### src/rtl/i2c_arbiter.sv
// i2c_arbiter: shares one i2c_basic master among N_CLIENTS requesters using
// round-robin arbitration, optional bus locking and a WAIT-state timeout.
module i2c_arbiter #(
    parameter int N_CLIENTS      = 4,
    parameter int TIMEOUT_CYCLES = 65535
) (
    input  logic                    clk,
    input  logic                    resetn,
    input  logic [N_CLIENTS-1:0]    req_start,
    input  logic [N_CLIENTS-1:0]    req_lock,
    input  logic [7*N_CLIENTS-1:0]  req_addr,
    input  logic [2*N_CLIENTS-1:0]  req_num_wr,
    input  logic [24*N_CLIENTS-1:0] req_wr_data,
    input  logic [2*N_CLIENTS-1:0]  req_num_rd,
    output logic [N_CLIENTS-1:0]    req_done,
    output logic [N_CLIENTS-1:0]    req_err,
    output logic [15:0]             rd_data,
    output logic [N_CLIENTS-1:0]    grant,
    output logic                    busy,
    output logic                    i2c_start,
    output logic [6:0]              i2c_addr,
    output logic [1:0]              i2c_num_wr_bytes,
    output logic [7:0]              i2c_wr_data0,
    output logic [7:0]              i2c_wr_data1,
    output logic [7:0]              i2c_wr_data2,
    output logic [1:0]              i2c_num_rd_bytes,
    input  logic                    i2c_done,
    input  logic [7:0]              i2c_rd_data0,
    input  logic [7:0]              i2c_rd_data1
);
    localparam int GW = $clog2(N_CLIENTS);

    typedef enum logic [1:0] {
        ST_IDLE  = 2'd0,
        ST_ISSUE = 2'd1,
        ST_WAIT  = 2'd2
    } state_t;

    state_t                 state_r;
    logic [N_CLIENTS-1:0]   pending_r;
    logic [GW-1:0]          last_grant_r;
    logic [GW-1:0]          g_idx_r;
    logic                   lock_valid_r;
    logic [GW-1:0]          lock_owner_r;
    logic [19:0]            timer_r;
    logic [N_CLIENTS-1:0]   grant_r;
    logic [N_CLIENTS-1:0]   req_done_r;
    logic [N_CLIENTS-1:0]   req_err_r;
    logic [15:0]            rd_data_r;
    logic [6:0]             addr_r;
    logic [1:0]             num_wr_r;
    logic [1:0]             num_rd_r;
    logic [23:0]            wr_data_r;

    logic                   lock_hold_s;
    logic [N_CLIENTS-1:0]   eligible_s;
    logic                   win_found_s;
    logic [GW-1:0]          win_idx_s;
    logic [GW-1:0]          cand_s;
    logic                   hit_s;
    logic [N_CLIENTS-1:0]   clr_mask_s;
    logic                   zero_len_s;

    function automatic logic [N_CLIENTS-1:0] onehot(input logic [GW-1:0] idx);
        logic [N_CLIENTS-1:0] v;
        v      = '0;
        v[idx] = 1'b1;
        return v;
    endfunction

    // Winner selection: a held lock restricts eligibility to its owner, otherwise round-robin after last_grant.
    always_comb begin
        lock_hold_s = lock_valid_r && req_lock[lock_owner_r];
        eligible_s  = lock_hold_s ? (pending_r & onehot(lock_owner_r)) : pending_r;
        win_found_s = 1'b0;
        win_idx_s   = '0;
        cand_s      = '0;
        hit_s       = 1'b0;
        for (int k = 1; k <= N_CLIENTS; k++) begin
            cand_s      = GW'((int'(last_grant_r) + k) % N_CLIENTS);
            hit_s       = eligible_s[cand_s] && !win_found_s;
            win_idx_s   = hit_s ? cand_s : win_idx_s;
            win_found_s = win_found_s || hit_s;
        end
        clr_mask_s = ((state_r == ST_IDLE) && win_found_s) ? onehot(win_idx_s) : '0;
    end

    assign zero_len_s = (num_wr_r == 2'd0) && (num_rd_r == 2'd0);

    // Arbiter FSM together with the pending set, lock tracking and every registered output.
    always_ff @(posedge clk or negedge resetn) begin
        if (!resetn) begin
            state_r      <= ST_IDLE;
            pending_r    <= '0;
            last_grant_r <= GW'(N_CLIENTS - 1);
            g_idx_r      <= '0;
            lock_valid_r <= 1'b0;
            lock_owner_r <= '0;
            timer_r      <= 20'd0;
            grant_r      <= '0;
            req_done_r   <= '0;
            req_err_r    <= '0;
            rd_data_r    <= 16'h0000;
            addr_r       <= 7'h00;
            num_wr_r     <= 2'd0;
            num_rd_r     <= 2'd0;
            wr_data_r    <= 24'h000000;
        end else begin
            pending_r  <= (pending_r | req_start) & ~clr_mask_s;
            req_done_r <= '0;
            req_err_r  <= '0;
            case (state_r)
                ST_IDLE: begin
                    if (!lock_hold_s) begin
                        lock_valid_r <= 1'b0;
                    end
                    if (win_found_s) begin
                        addr_r       <= req_addr[int'(win_idx_s)*7 +: 7];
                        num_wr_r     <= req_num_wr[int'(win_idx_s)*2 +: 2];
                        num_rd_r     <= req_num_rd[int'(win_idx_s)*2 +: 2];
                        wr_data_r    <= req_wr_data[int'(win_idx_s)*24 +: 24];
                        grant_r      <= onehot(win_idx_s);
                        last_grant_r <= win_idx_s;
                        g_idx_r      <= win_idx_s;
                        state_r      <= ST_ISSUE;
                    end
                end
                ST_ISSUE: begin
                    timer_r <= 20'(TIMEOUT_CYCLES);
                    // An empty transaction never touches the bus and completes at once.
                    if (zero_len_s) begin
                        req_done_r   <= grant_r;
                        grant_r      <= '0;
                        lock_valid_r <= req_lock[g_idx_r];
                        lock_owner_r <= g_idx_r;
                        state_r      <= ST_IDLE;
                    end else begin
                        state_r <= ST_WAIT;
                    end
                end
                ST_WAIT: begin
                    timer_r <= timer_r - 20'd1;
                    if (i2c_done) begin
                        rd_data_r    <= {i2c_rd_data1, i2c_rd_data0};
                        req_done_r   <= grant_r;
                        grant_r      <= '0;
                        lock_valid_r <= req_lock[g_idx_r];
                        lock_owner_r <= g_idx_r;
                        state_r      <= ST_IDLE;
                    end else if (timer_r <= 20'd1) begin
                        req_done_r   <= grant_r;
                        req_err_r    <= grant_r;
                        grant_r      <= '0;
                        lock_valid_r <= 1'b0;
                        state_r      <= ST_IDLE;
                    end
                end
                default: begin
                    grant_r <= '0;
                    state_r <= ST_IDLE;
                end
            endcase
        end
    end

    assign i2c_start        = (state_r == ST_ISSUE) && !zero_len_s;
    assign busy             = (state_r != ST_IDLE);
    assign grant            = grant_r;
    assign req_done         = req_done_r;
    assign req_err          = req_err_r;
    assign rd_data          = rd_data_r;
    assign i2c_addr         = addr_r;
    assign i2c_num_wr_bytes = num_wr_r;
    assign i2c_num_rd_bytes = num_rd_r;
    assign i2c_wr_data0     = wr_data_r[7:0];
    assign i2c_wr_data1     = wr_data_r[15:8];
    assign i2c_wr_data2     = wr_data_r[23:16];

endmodule

### config.mk
export PLATFORM = ihp-sg13g2
export DESIGN_NAME = i2c_arbiter
export DESIGN_NICKNAME = d
export VERILOG_FILES = /design/src/rtl/i2c_arbiter.sv
export SDC_FILE = /design/constraint.sdc
export NUM_CORES = 1
export LEC_CHECK = 0
export ABC_AREA = 1
export BUFFER_PORTS_ARGS = -buffer_cell sg13g2_buf_2
export CAP_MARGIN = 10
export CORE_MARGIN = 20
export CORE_UTILIZATION = 45
export CTS_CLUSTER_SIZE = 8
export DETAILED_ROUTE_END_ITERATION = 10
export GPL_TIMING_DRIVEN = 1
export MAX_ROUTING_LAYER = Metal4
export PLACE_DENSITY = 0.71
export SLEW_MARGIN = 10
export SYNTH_ARGS = -nofsm -noshare
export SYNTH_HDL_FRONTEND = slang
export SYNTH_SLANG_ARGS = --single-unit
### constraint.sdc
create_clock -name clk -period 4.1 [get_ports clk]
set_clock_uncertainty 0.1 [all_clocks]
set_input_delay 0.205 -clock clk [delete_from_list [all_inputs] [get_ports clk]]
set_output_delay 0.205 -clock clk [all_outputs]
set_load 0.05 [all_outputs]
==> Yosys cells after proc, flatten, opt, wreduce, memory -nomap -nowiden <==
Index checks and enable logic that the tools add are counted.
{ "word_totals": {"register_bits": 96, "in_bits": 167, "wordCells": 122} }
{ "classes": {"add_sub_neg": 5, "multipliers": 2, "order_cmp": 10, "n_eq_ne": 7, "shift": 4, "n_mux": 47, "bitwise": 4, "n_reduce_logical": 28} }
{ "ops": {"columns": ["operator", "count"], "rows": [
  ["96-bit by 8-bit indexed part select with 24-bit output", 1],
  ["4-bit two-way mux", 11],
  ["20-bit case mux with 2 select lines", 1],
  ["28-bit by 6-bit indexed part select with 7-bit output", 1],
  ["2-bit by 3-bit less-than comparator with 1-bit output (second input constant)", 7],
  ["20-bit by 1-bit less-or-equal comparator with 1-bit output (second input constant)", 1],
  ["2-bit two-way mux", 10],
  ["20-bit by 1-bit subtractor with 20-bit output (second input constant)", 1],
  ["8-bit by 4-bit indexed part select with 2-bit output", 2],
  ["1-bit binary-select mux with 2-bit select", 6],
  ["1-bit two-way mux", 12],
  ["4-bit case mux with 3 select lines", 1],
  ["1-bit logical AND", 9],
  ["4-bit bitwise AND", 2],
  ["2-bit inequality test (second input constant)", 4],
  ["4-bit case mux with 2 select lines", 1],
  ["2-bit logical NOT", 3],
  ["2-bit case mux with 3 select lines", 1],
  ["2-bit AND reduction", 3],
  ["3-bit AND reduction", 2],
  ["2-bit by 3-bit multiplier with 5-bit output (second input constant)", 1],
  ["2-bit by 1-bit adder with 2-bit output (second input constant)", 2],
  ["2-bit adder (second input constant)", 2],
  ["1-bit demux with 2-bit select", 2],
  ["14 further kinds", 21]
]} }

==> Depth between registers and ports, before layout <==
Gate-level depths: netlist of run 1.
{ "depth": {"ltp_word": 24, "ltp_mapped": 22, "ltp_nobuf": 19} }

==> Least setup slack after synthesis of run 1 <==
Ideal clock, no wire load.
{ "synth_timing": {"path_kind": "register to register", "startpoint": "register lock_owner_r[1]", "endpoint": "register wr_data_r[20]", "setup_time_ns": 0.118, "arrival_ns": 1.494, "slack_ns": 2.388, "stages_incl_launch_ff": 21, "path_buffers": 2, "cell_sequence": "dfrbpq_1 -> nand2_2 -> nor2_1 -> nor2_1 -> nand2_2 -> nand3_1 -> nand2_1 -> nand2_2 -> nand2_2 -> nand2_2 -> nor2_2 -> nand2_1 -> nand3_1 -> nand2_1 -> buf_8 -> nor2_2 -> buf_8 -> nand2_1 -> nand3_1 -> nor2b_1 -> nor2b_2"} }
{ "synth_via": {"elab_chain_len": 19} }
{ "synth_lines": {"columns": ["item", "line", "text"], "rows": [
  ["start, declared", "44", "logic [GW-1:0] lock_owner_r;"],
  ["start signal, assigned", "135", "lock_owner_r <= g_idx_r;"],
  ["start signal, assigned", "148", "lock_owner_r <= g_idx_r;"],
  ["2-bit by 3-bit less-than comparator with 1-bit output (not written as such) / 2-bit by 1-bit >= comparator with 1-bit output (equally long branches)", "67", "v[idx] = 1'b1;"],
  ["1-bit logical AND (not written as such)", "67", null],
  ["1-bit two-way mux (not written as such)", "67", null],
  ["1-bit demux with 2-bit select", "67", null],
  ["4-bit bitwise AND", "74", "eligible_s = lock_hold_s ? (pending_r & onehot(lock_owner_r)) : pending_r;"],
  ["4-bit two-way mux *", "74", null],
  ["1-bit binary-select mux with 2-bit select", "81", "hit_s = eligible_s[cand_s] && !win_found_s;"],
  ["1-bit two-way mux (not written as such)", "81", null],
  ["[... 3 more ...]", null, null],
  ["1-bit logical NOT", "81", null],
  ["1-bit logical AND", "81", null],
  ["1-bit logical OR", "83", "win_found_s = win_found_s || hit_s;"],
  ["1-bit logical NOT", "81", null],
  ["1-bit logical AND", "81", null],
  ["2-bit two-way mux", "82", "win_idx_s = hit_s ? cand_s : win_idx_s;"],
  ["2-bit by 2-bit multiplier with 4-bit output", "121", "wr_data_r <= req_wr_data[int'(win_idx_s)*24 +: 24];"],
  ["96-bit by 8-bit indexed part select with 24-bit output", "121", null],
  ["end signal, assigned", "121", null],
  ["end, declared", "53", "logic [23:0] wr_data_r;"]
]} }
Every way passes the cells marked *; elsewhere a longest branch is shown, timed or not. The select of a mux whose other input is x is not followed.
A chain may end at the register's enable or synchronous reset.

==> Worst setup path after layout of run 1 <==
{ "layout_timing": {"startpoint": "register lock_owner_r[1]", "endpoint": "register wr_data_r[18]"} }
The elaborated chain is that of the path after synthesis.

==> impl_metrics.tcl, run 1 <==
set metrics [dict create \
    grt-ovfl-total 0 \
    top_layer "Metal4" \
    ys_warn_count 1 \
    slew_violations 0 \
    synth_fp_nets 865 \
    core_area_um2 22150 \
    min_period_ps 2685 \
    place_hpwl_um 21130 \
    cts_repair_resize_count 0 \
    ys_top_cells_by_count "nand3_1, nand2_1, dfrbpq_1" \
    pin_count 232 \
    multi_input_area_um2 4785 \
    grt.total_usage_pct 12.96 \
    finalSetupTns_ps 0 \
    whs_path_depth 2 \
    cts_made_buffers 17 \
    rsz0062_at_grt "false" \
    metal3_length_um 12410 \
    die-area_um2 36350 \
    cp.required_ps 4170 \
    grt_pass1_vias 5826 \
    relSlewSlack_pct 84.80 \
    yosysSeqAreaShare_pct 46.05 \
    yosysTopAreaCellShare_pct 46.05 \
    nFillCells 1230 \
    hold_violations 0 \
    violations "fanout limit" \
    fin_crit_sh_pct 65.49 \
    tap-cell-count 0 \
    hp-class "in -> reg" \
    antenna_left 0 \
    cp_slowest_cell "nand3_1" \
    ys.flop_type "dfrbpq_1" \
    path_max_fanout 8 \
    drt_iter0_markers 263 \
    ys_ff_latch 96 \
    seqCellArea_um2 4703 \
    cts_setup_buffers 0 \
    r2r_end "wr_data_r[18]" \
    insertion_delay_ps 300 \
    drive_gt1_share_pct 31.85 \
    yosys.cell_count.top_type "nand3_1" \
    utilization_pct 60.13 \
    totalWireLength_um 25760 \
    crit_end "wr_data_r[18]" \
    clock-sinks 96 \
    yosysTopAreaCell "dfrbpq_1" \
    grt_pass1_wl_um 38390 \
    cp-startpoint "lock_owner_r[1]" \
    maxCapViolations 0 \
    area_growth_pct 30.40 \
    fin_nets 1158 \
    synthTopCellsByArea "dfrbpq_1, nand3_1, nand2_1" \
    arrival_ps 2760 \
    drv_fanout 1 \
    htree_levels 4 \
    metal4_length_um 576 \
    avgSynthCellArea_um2 14.63 \
    drt_first_pass_iters 4 \
    slowest_delay_ps 330 \
    gp_congestion 0.8024 \
    initial_core_util_pct 46.11 \
    tritoncts "done" \
    die_x_um 190.7 \
    diodes 0 \
    io_buffer_count 231 \
    die_h_um 190.7 \
    drcViolationCount 0 \
    synth_cell_types 29 \
    wirelength_metal2_um 12780 \
    timing.rr.start "lock_owner_r[1]" \
    vias_per_cell 5.580 \
    wl_per_cell_um 26.05 \
    vias 5519 \
    critPathLaunchType "flip-flop" \
    r2r_slack_ps 1410 \
    antenna_found_initial 0 \
    clockBufferDepth 2 \
    path_class "reg -> reg" \
    cp-end-kind "flip-flop" \
    finalSetupViolCount 0 \
    synthCells 698 \
    syn_area_um2 10210 \
    clkTransAtPathRegs_ps 30 \
    grt_max_degree 17 \
    cp_common_cell "nand3_1" \
    std_cell_rows 39 \
    outcome "finished with violations" \
    crit_chain "inv_4 > nand2_2 > nor2b_2 > nor2_1 > nand2_2 > nand3_1 > nand3_1 > nand3_1 > nand2_2 > nand3_1 > nand3_1 > nor2_2 > buf_1 > buf_1 > buf_1 > a21oi_1 > nor2b_1 > nor2_1" \
    tightest_slew_ps 381.2 \
    cts_root_buf "buf_8" \
    max_freq_mhz 372.4 \
    rr_worst_depth 18 \
    postCtsHoldBufs 18 \
]
## stage by stage
stage | cells | worst slack, ps | hold slack (ps) | cell area (um^2)
finish | 989 | 1415 | 18.83 | 13320
global route | 989 | 1138 | 0.5296 | 13320
CTS | 988 | 1425 | 3.282 | 13300
detailed placement | 953 | 1420 | 185.8 | 12260
global placement | 953 | 1579 | 188.7 | 12260
floorplan | 698 | 2388 | 171.4 | 10210
## metal layers
metal | global-route usage, % | up-vias
Metal4 | 0 | 0
Metal2 | 21.84 | 2487
Metal3 | 16.10 | 86
Metal5 | - | -
Metal1 | - | 2946
## critical path, delay by kind of cell (launching register included)
family	cells	cell delay, ps
simple gates	13	1420
flops	1	260
compound gates	1	90
buf+inv	4	710
## state kept, by name, indices dropped and copies added (netlist names), 4 cells and up
register and flops:
i2c_addr 7, grant 4, req_err 4, pending_r 4
wr_data_r 24, req_done 4, rd_data 16, timer_r 20
## cell families after synthesis
logic type	share of synthesized area [%]
compound gates	4.868
xor+xnor	0.1421
buf+inv	7.106
flops	46.05
mux	2.842
simple gates	38.99
## worst min path at each step
| stage | startpoint | to | slack (ps) |
|---|---|---|---|
| after floorplan | timer_r[15] | timer_r[15] | 170 |
| after global placement | timer_r[19] | timer_r[19] | 190 |
| after detailed placement | timer_r[15] | timer_r[15] | 190 |
| after CTS | i2c_rd_data1[4] | rd_data[12] | 3 |
| after global routing | i2c_rd_data1[4] | rd_data[12] | 0.5 |
| final | i2c_rd_data1[4] | rd_data[12] | 20 |
## final cells by class
type	instances	area share (%)
multi-input cells	527	35.93
flip-flops and latches	96	35.31
clock buffers	17	5.627
repair buffers	309	21.31
inverters	40	1.826
## cells in the final DEF, fill, tap and decap left out, types with 2 or more instances in the layout
master           n
nand2b_1        11
buf_1           57
nor3_1          16
o21ai_1         20
nor2_2          26
nor2_1          80
nor2b_2          9
nor2b_1         42
nor4_1           3
dlygate4sd3_1   19
nor3_2           7
nand3_1        119
mux2_1          16
nand3b_1         5
nand2_2         18
a21o_1           3
dfrbpq_1        96
buf_16          16
inv_1           36
a21oi_1         29
inv_4            2
nand4_1          2
nand2_1        118
buf_2          233
Power of run 1 is left out: the tool's default activity adds up to more than one toggle a clock period on the data nets, which glitch-free logic cannot reach.
==> inputs of run 2 (changes only) <==
Clock period 4.1 ns to 2.6 ns, I/O delays scaled along.
==> run 2 against run 1 <==
Effect of this change: the run still ends with fanout limit unresolved; non-clock buffer count up 15; via count up 2.2%; routed wire length up 1.9%; die area unchanged; design area up 1.6%; count of clock-buffer cells in the layout unchanged; critical path type unchanged; critical endpoint is now wr_data_r[17].
==> impl_metrics.tcl, run 2 (synthesis gave the netlist of run 1 again) <==
set metrics [dict create \
    outcome "finished with violations" \
    violations "fanout limit" \
    pin_count 232 \
    clockBufferDepth 2 \
    r2r_slack_ps 300 \
    path_class "reg -> reg" \
    crit_end "wr_data_r[17]" \
    min_period_ps 2297 \
    slew_violations 0 \
    cts_made_buffers 17 \
    cp.required_ps 2680 \
    finalSetupTns_ps 0 \
    cp-end-kind "flip-flop" \
    arrival_ps 2380 \
    rr_worst_depth 20 \
    diodes 0 \
    slowest_delay_ps 250 \
    htree_levels 4 \
    initial_core_util_pct 46.11 \
    dpl-instance-area_um2 12290 \
    finalSetupViolCount 0 \
    cts_root_buf "buf_8" \
    largest_register "wr_data_r" \
    grt_pass1_vias 5995 \
    fin_nets 1173 \
    grt-ovfl-total 0 \
    clkTransAtPathRegs_ps 30 \
    maxCapViolations 0 \
    relSlewSlack_pct 84.29 \
    drcViolationCount 0 \
    vias_per_cell 5.619 \
    insertion_delay_ps 300 \
    max_freq_mhz 435.4 \
    wl_per_cell_um 26.15 \
    drt_first_pass_iters 4 \
    nFillCells 1204 \
    fin_ws_ps 303.2 \
    vias 5641 \
    cp_slowest_cell "dfrbpq_1" \
    tap-cell-count 0 \
    fin_crit_sh_pct 88.34 \
    gp_congestion 0.7921 \
    place_hpwl_um 21580 \
    cp-startpoint "lock_owner_r[1]" \
    final_common_cell "buf_2" \
    grt.total_usage_pct 13.30 \
    std_cell_rows 39 \
    largest_reg_flops 24 \
    path_max_fanout 8 \
    drv_fanout 1 \
    die_x_um 190.7 \
    grt_pass1_wl_um 39400 \
    crit_chain "nand2_2 > nor2_1 > nor2_1 > nand2_2 > nand3_1 > nand2_1 > nand2_2 > nand2_2 > nand2_2 > nor2_2 > nand2_1 > nand3_1 > nand2_1 > buf_1 > buf_1 > buf_1 > nand3_1 > nand3_1 > nor2b_1 > nor2b_1" \
    final_cell_area_um2 13530 \
    timing.rr.start "lock_owner_r[1]" \
    tightest_slew_ps 393.9 \
    area_growth_pct 32.46 \
    antenna_found_initial 0 \
    io_buffer_count 231 \
    die_h_um 190.7 \
    drt_iter0_markers 256 \
    r2r_end "wr_data_r[17]" \
    totalWireLength_um 26250 \
    grt_max_degree 17 \
    critPathLaunchType "flip-flop" \
    drive_gt1_share_pct 31.47 \
    core_area_um2 22150 \
    cts_setup_buffers 0 \
    hold_violations 0 \
    pre_cts_ws_ps 300.7 \
    rsz0062_at_grt "false" \
    cp_common_cell "nand2_2" \
    tritoncts "done" \
    clock-sinks 96 \
    mostFrequentLayoutCells "buf_2, nand3_1, nand2_1" \
    antenna_left 0 \
    die-area_um2 36350 \
    hp-class "in -> reg" \
]
[run 2: area by class of cell]
class                   instances  area (um^2)  share of cell area [%]
inverters                      40        243.1                   1.797
multi-input cells             527         4785                   35.37
repair buffers                324         3048                   22.53
flip-flops and latches         96         4703                   34.76
clock buffers                  17        749.3                   5.539
[run 2: worst min-delay path by stage]
| stage | startpoint | endpoint | slack (ps) | depth (start not counted) |
|---|---|---|---|---|
| floorplan | resetn | g_idx_r[0] | 130 | 0 |
| global placement | timer_r[15] | timer_r[15] | 190 | 2 |
| detailed placement | timer_r[15] | timer_r[15] | 190 | 2 |
| CTS | req_wr_data[29] | wr_data_r[5] | 0.4 | 4 |
| global route | req_wr_data[43] | wr_data_r[19] | 6 | 4 |
| finish | req_wr_data[77] | wr_data_r[5] | 10 | 5 |
[run 2: critical path, delay by kind of cell (launching register included)]
| family | cells | cell delay (ps) |
|---|---|---|
| simple gates | 17 | 1310 |
| flops | 1 | 250 |
| buf+inv | 3 | 510 |
[run 2: what timing repair did]
| item | in CTS | in global routing |
|---|---|---|
| gates resized for setup | 0 | 0 |
| hold endpoints to repair | 31 | 0 |
| hold buffers | 30 | 0 |
[run 2: per-stage QoR]
step | hold WS [ps] | instances | util [%]
2_1_floorplan | 127.0 | 698 | -
3_3_place_gp | 186.2 | 957 | 55.48
3_5_place_dp | 188.2 | 957 | 55.48
4_1_cts | 0.4217 | 1004 | 61.08
5_1_grt | 6.031 | 1004 | 61.08
6_report | 12.12 | 1004 | 61.08
[run 2: metal layers]
metal   up-vias  wire [um]  track usage, %
Metal5        -          0               -
Metal4        0        448               0
Metal3       98      12660           16.59
Metal2     2571      13140           22.31
Metal1     2972          -               -
Power of run 2 is left out for the same reason.
==> inputs of run 3 (changes only) <==
Settings changed: PLACE_DENSITY 0.71 to default, PLACE_DENSITY_LB_ADDON from default to 0.12.
==> run 3 against run 2 <==
Effect of this change: the run still ends with fanout limit unresolved; die area unchanged; design area down 0.66%; highest routed layer unchanged; fmax decreased by 3.4%; global-route usage rose by 0.86 points; cell count decreased by 0.40%; sequential share of layout area up 0.23 points.
==> impl_metrics.tcl, run 3 (synthesis gave the netlist of run 1 again) <==
set metrics [dict create \
    outcome "finished with violations" \
    violations "fanout limit" \
    antenna_found_initial 0 \
    r2r_slack_ps 220 \
    cts_root_buf "buf_8" \
    cts_made_buffers 17 \
    drcViolationCount 0 \
    wirelength_metal2_um 14710 \
    die_x_um 190.7 \
    vias 5780 \
    finalSetupTns_ps 0 \
    cp-startpoint "lock_owner_r[1]" \
    die-area_um2 36350 \
    maxCapViolations 0 \
    place_hpwl_um 22720 \
    tightest_slew_ps 492.5 \
    top_usage_layer "Metal2" \
    cp_slowest_cell "dfrbpq_1" \
    largest_reg_flops 24 \
    min_period_ps 2377 \
    tap-cell-count 0 \
    diodes 0 \
    grt.total_usage_pct 14.16 \
    cp_common_cell "nand3_1" \
    relSlewSlack_pct 80.36 \
    pin_count 232 \
    grt_use_metal2_pct 26.05 \
    timing.rr.start "lock_owner_r[1]" \
    drv_fanout 1 \
    metal4_length_um 989 \
    nFillCells 1196 \
    grt_pass1_wl_um 42060 \
    std_cell_rows 39 \
    rsz0062_at_grt "false" \
    arrival_ps 2450 \
    core_area_um2 22150 \
    clkTransAtPathRegs_ps 30 \
    slowest_delay_ps 250 \
    use_metal3_pct 15.86 \
    drive_gt1_share_pct 31.30 \
    area_growth_pct 31.59 \
    grt_max_degree 17 \
    crit_end "i2c_addr[6]" \
    slew_violations 0 \
    final_common_cell "buf_2" \
    fin_crit_sh_pct 91.43 \
    clockBufferDepth 2 \
    clock-sinks 96 \
    io_buffer_count 231 \
    crit_chain "nand2_2 > nor2_1 > nor2_1 > nand2_2 > nand3_1 > nand3_1 > nand2_1 > nor2_2 > nor2_2 > nand3_1 > nor2b_1 > buf_1 > buf_1 > buf_1 > nand3_1 > nand3_1 > nor2b_1 > nor2_2" \
    cts_setup_buffers 0 \
    initial_core_util_pct 46.11 \
    mostFrequentLayoutCells "buf_2, nand3_1, nand2_1" \
    hp-class "in -> reg" \
    finalSetupViolCount 0 \
    gp_congestion 0.8014 \
    drt_first_pass_iters 4 \
    grt_pass1_vias 5953 \
    r2r_end "i2c_addr[6]" \
    metal3_length_um 12520 \
    path_max_fanout 8 \
    rr_worst_depth 18 \
    wl_per_cell_um 28.22 \
    totalWireLength_um 28220 \
    grtUsagemetal4_pct 0.06184 \
    path_class "reg -> reg" \
    critPathLaunchType "flip-flop" \
    vias_per_cell 5.780 \
    max_freq_mhz 420.7 \
    drt_iter0_markers 313 \
    fin_nets 1169 \
    die_h_um 190.7 \
    cp.required_ps 2670 \
    cp-end-kind "flip-flop" \
    insertion_delay_ps 290 \
    hold_violations 0 \
    largest_register "wr_data_r" \
    tritoncts "done" \
    htree_levels 4 \
    grt-ovfl-total 0 \
    antenna_left 0 \
]
==> run 3: worst min path at each step <==
stage                          startpoint             to  slack, ps  cells past startpoint
after floorplan                    resetn     g_idx_r[0]        130                      0
after global placement        timer_r[15]    timer_r[15]        180                      2
after detailed placement      timer_r[15]    timer_r[15]        190                      2
after CTS                 req_wr_data[26]   wr_data_r[2]          1                      5
after global routing      req_wr_data[30]   wr_data_r[6]         10                      5
final                     req_wr_data[38]  wr_data_r[14]         10                      5
==> run 3: final cells by class <==
type	instances	area [um^2]	area share, %
clock buffers	17	749.3	5.576
repair buffers	320	2959	22.02
flip-flops and latches	96	4703	34.99
inverters	40	243.1	1.809
multi-input cells	527	4785	35.60
==> run 3: layer usage <==
layer   part of all wire [%]  vias to the layer above
Metal1                     -                     2967
Metal2                    52                     2639
Metal3                    44                      174
Metal4                   3.5                        0
Metal5                     0                        -
==> run 3: metrics by stage <==
stage / hold slack, ps / worst slack [ps] / instance area, um^2 / util, % / instances
after floorplan: 127.0 / 888.2 / 10210 / - / 698
after global placement: 185.0 / 431.3 / 12300 / 55.53 / 959
after detailed placement: 187.3 / 305.1 / 12300 / 55.53 / 959
after CTS: 1.183 / 263.4 / 13440 / 60.68 / 1000
after global routing: 11.94 / 14.72 / 13440 / 60.68 / 1000
final: 14.60 / 222.9 / 13440 / 60.68 / 1000
==> run 3: what timing repair did <==
item | CTS | global route
endpoints found under the setup margin | 0 | 0
hold buffers | 24 | 0
resized for setup | 0 | 0
hold endpoints to repair | 25 | 0
==> run 3: critical path, delay by kind of cell (launching register included) <==
kind | cells | cell delay, ps
AND/OR/NAND/NOR | 15 | 1280
buffers and inverters | 3 | 630
flip-flops | 1 | 250
Power of run 3 is left out for the same reason.
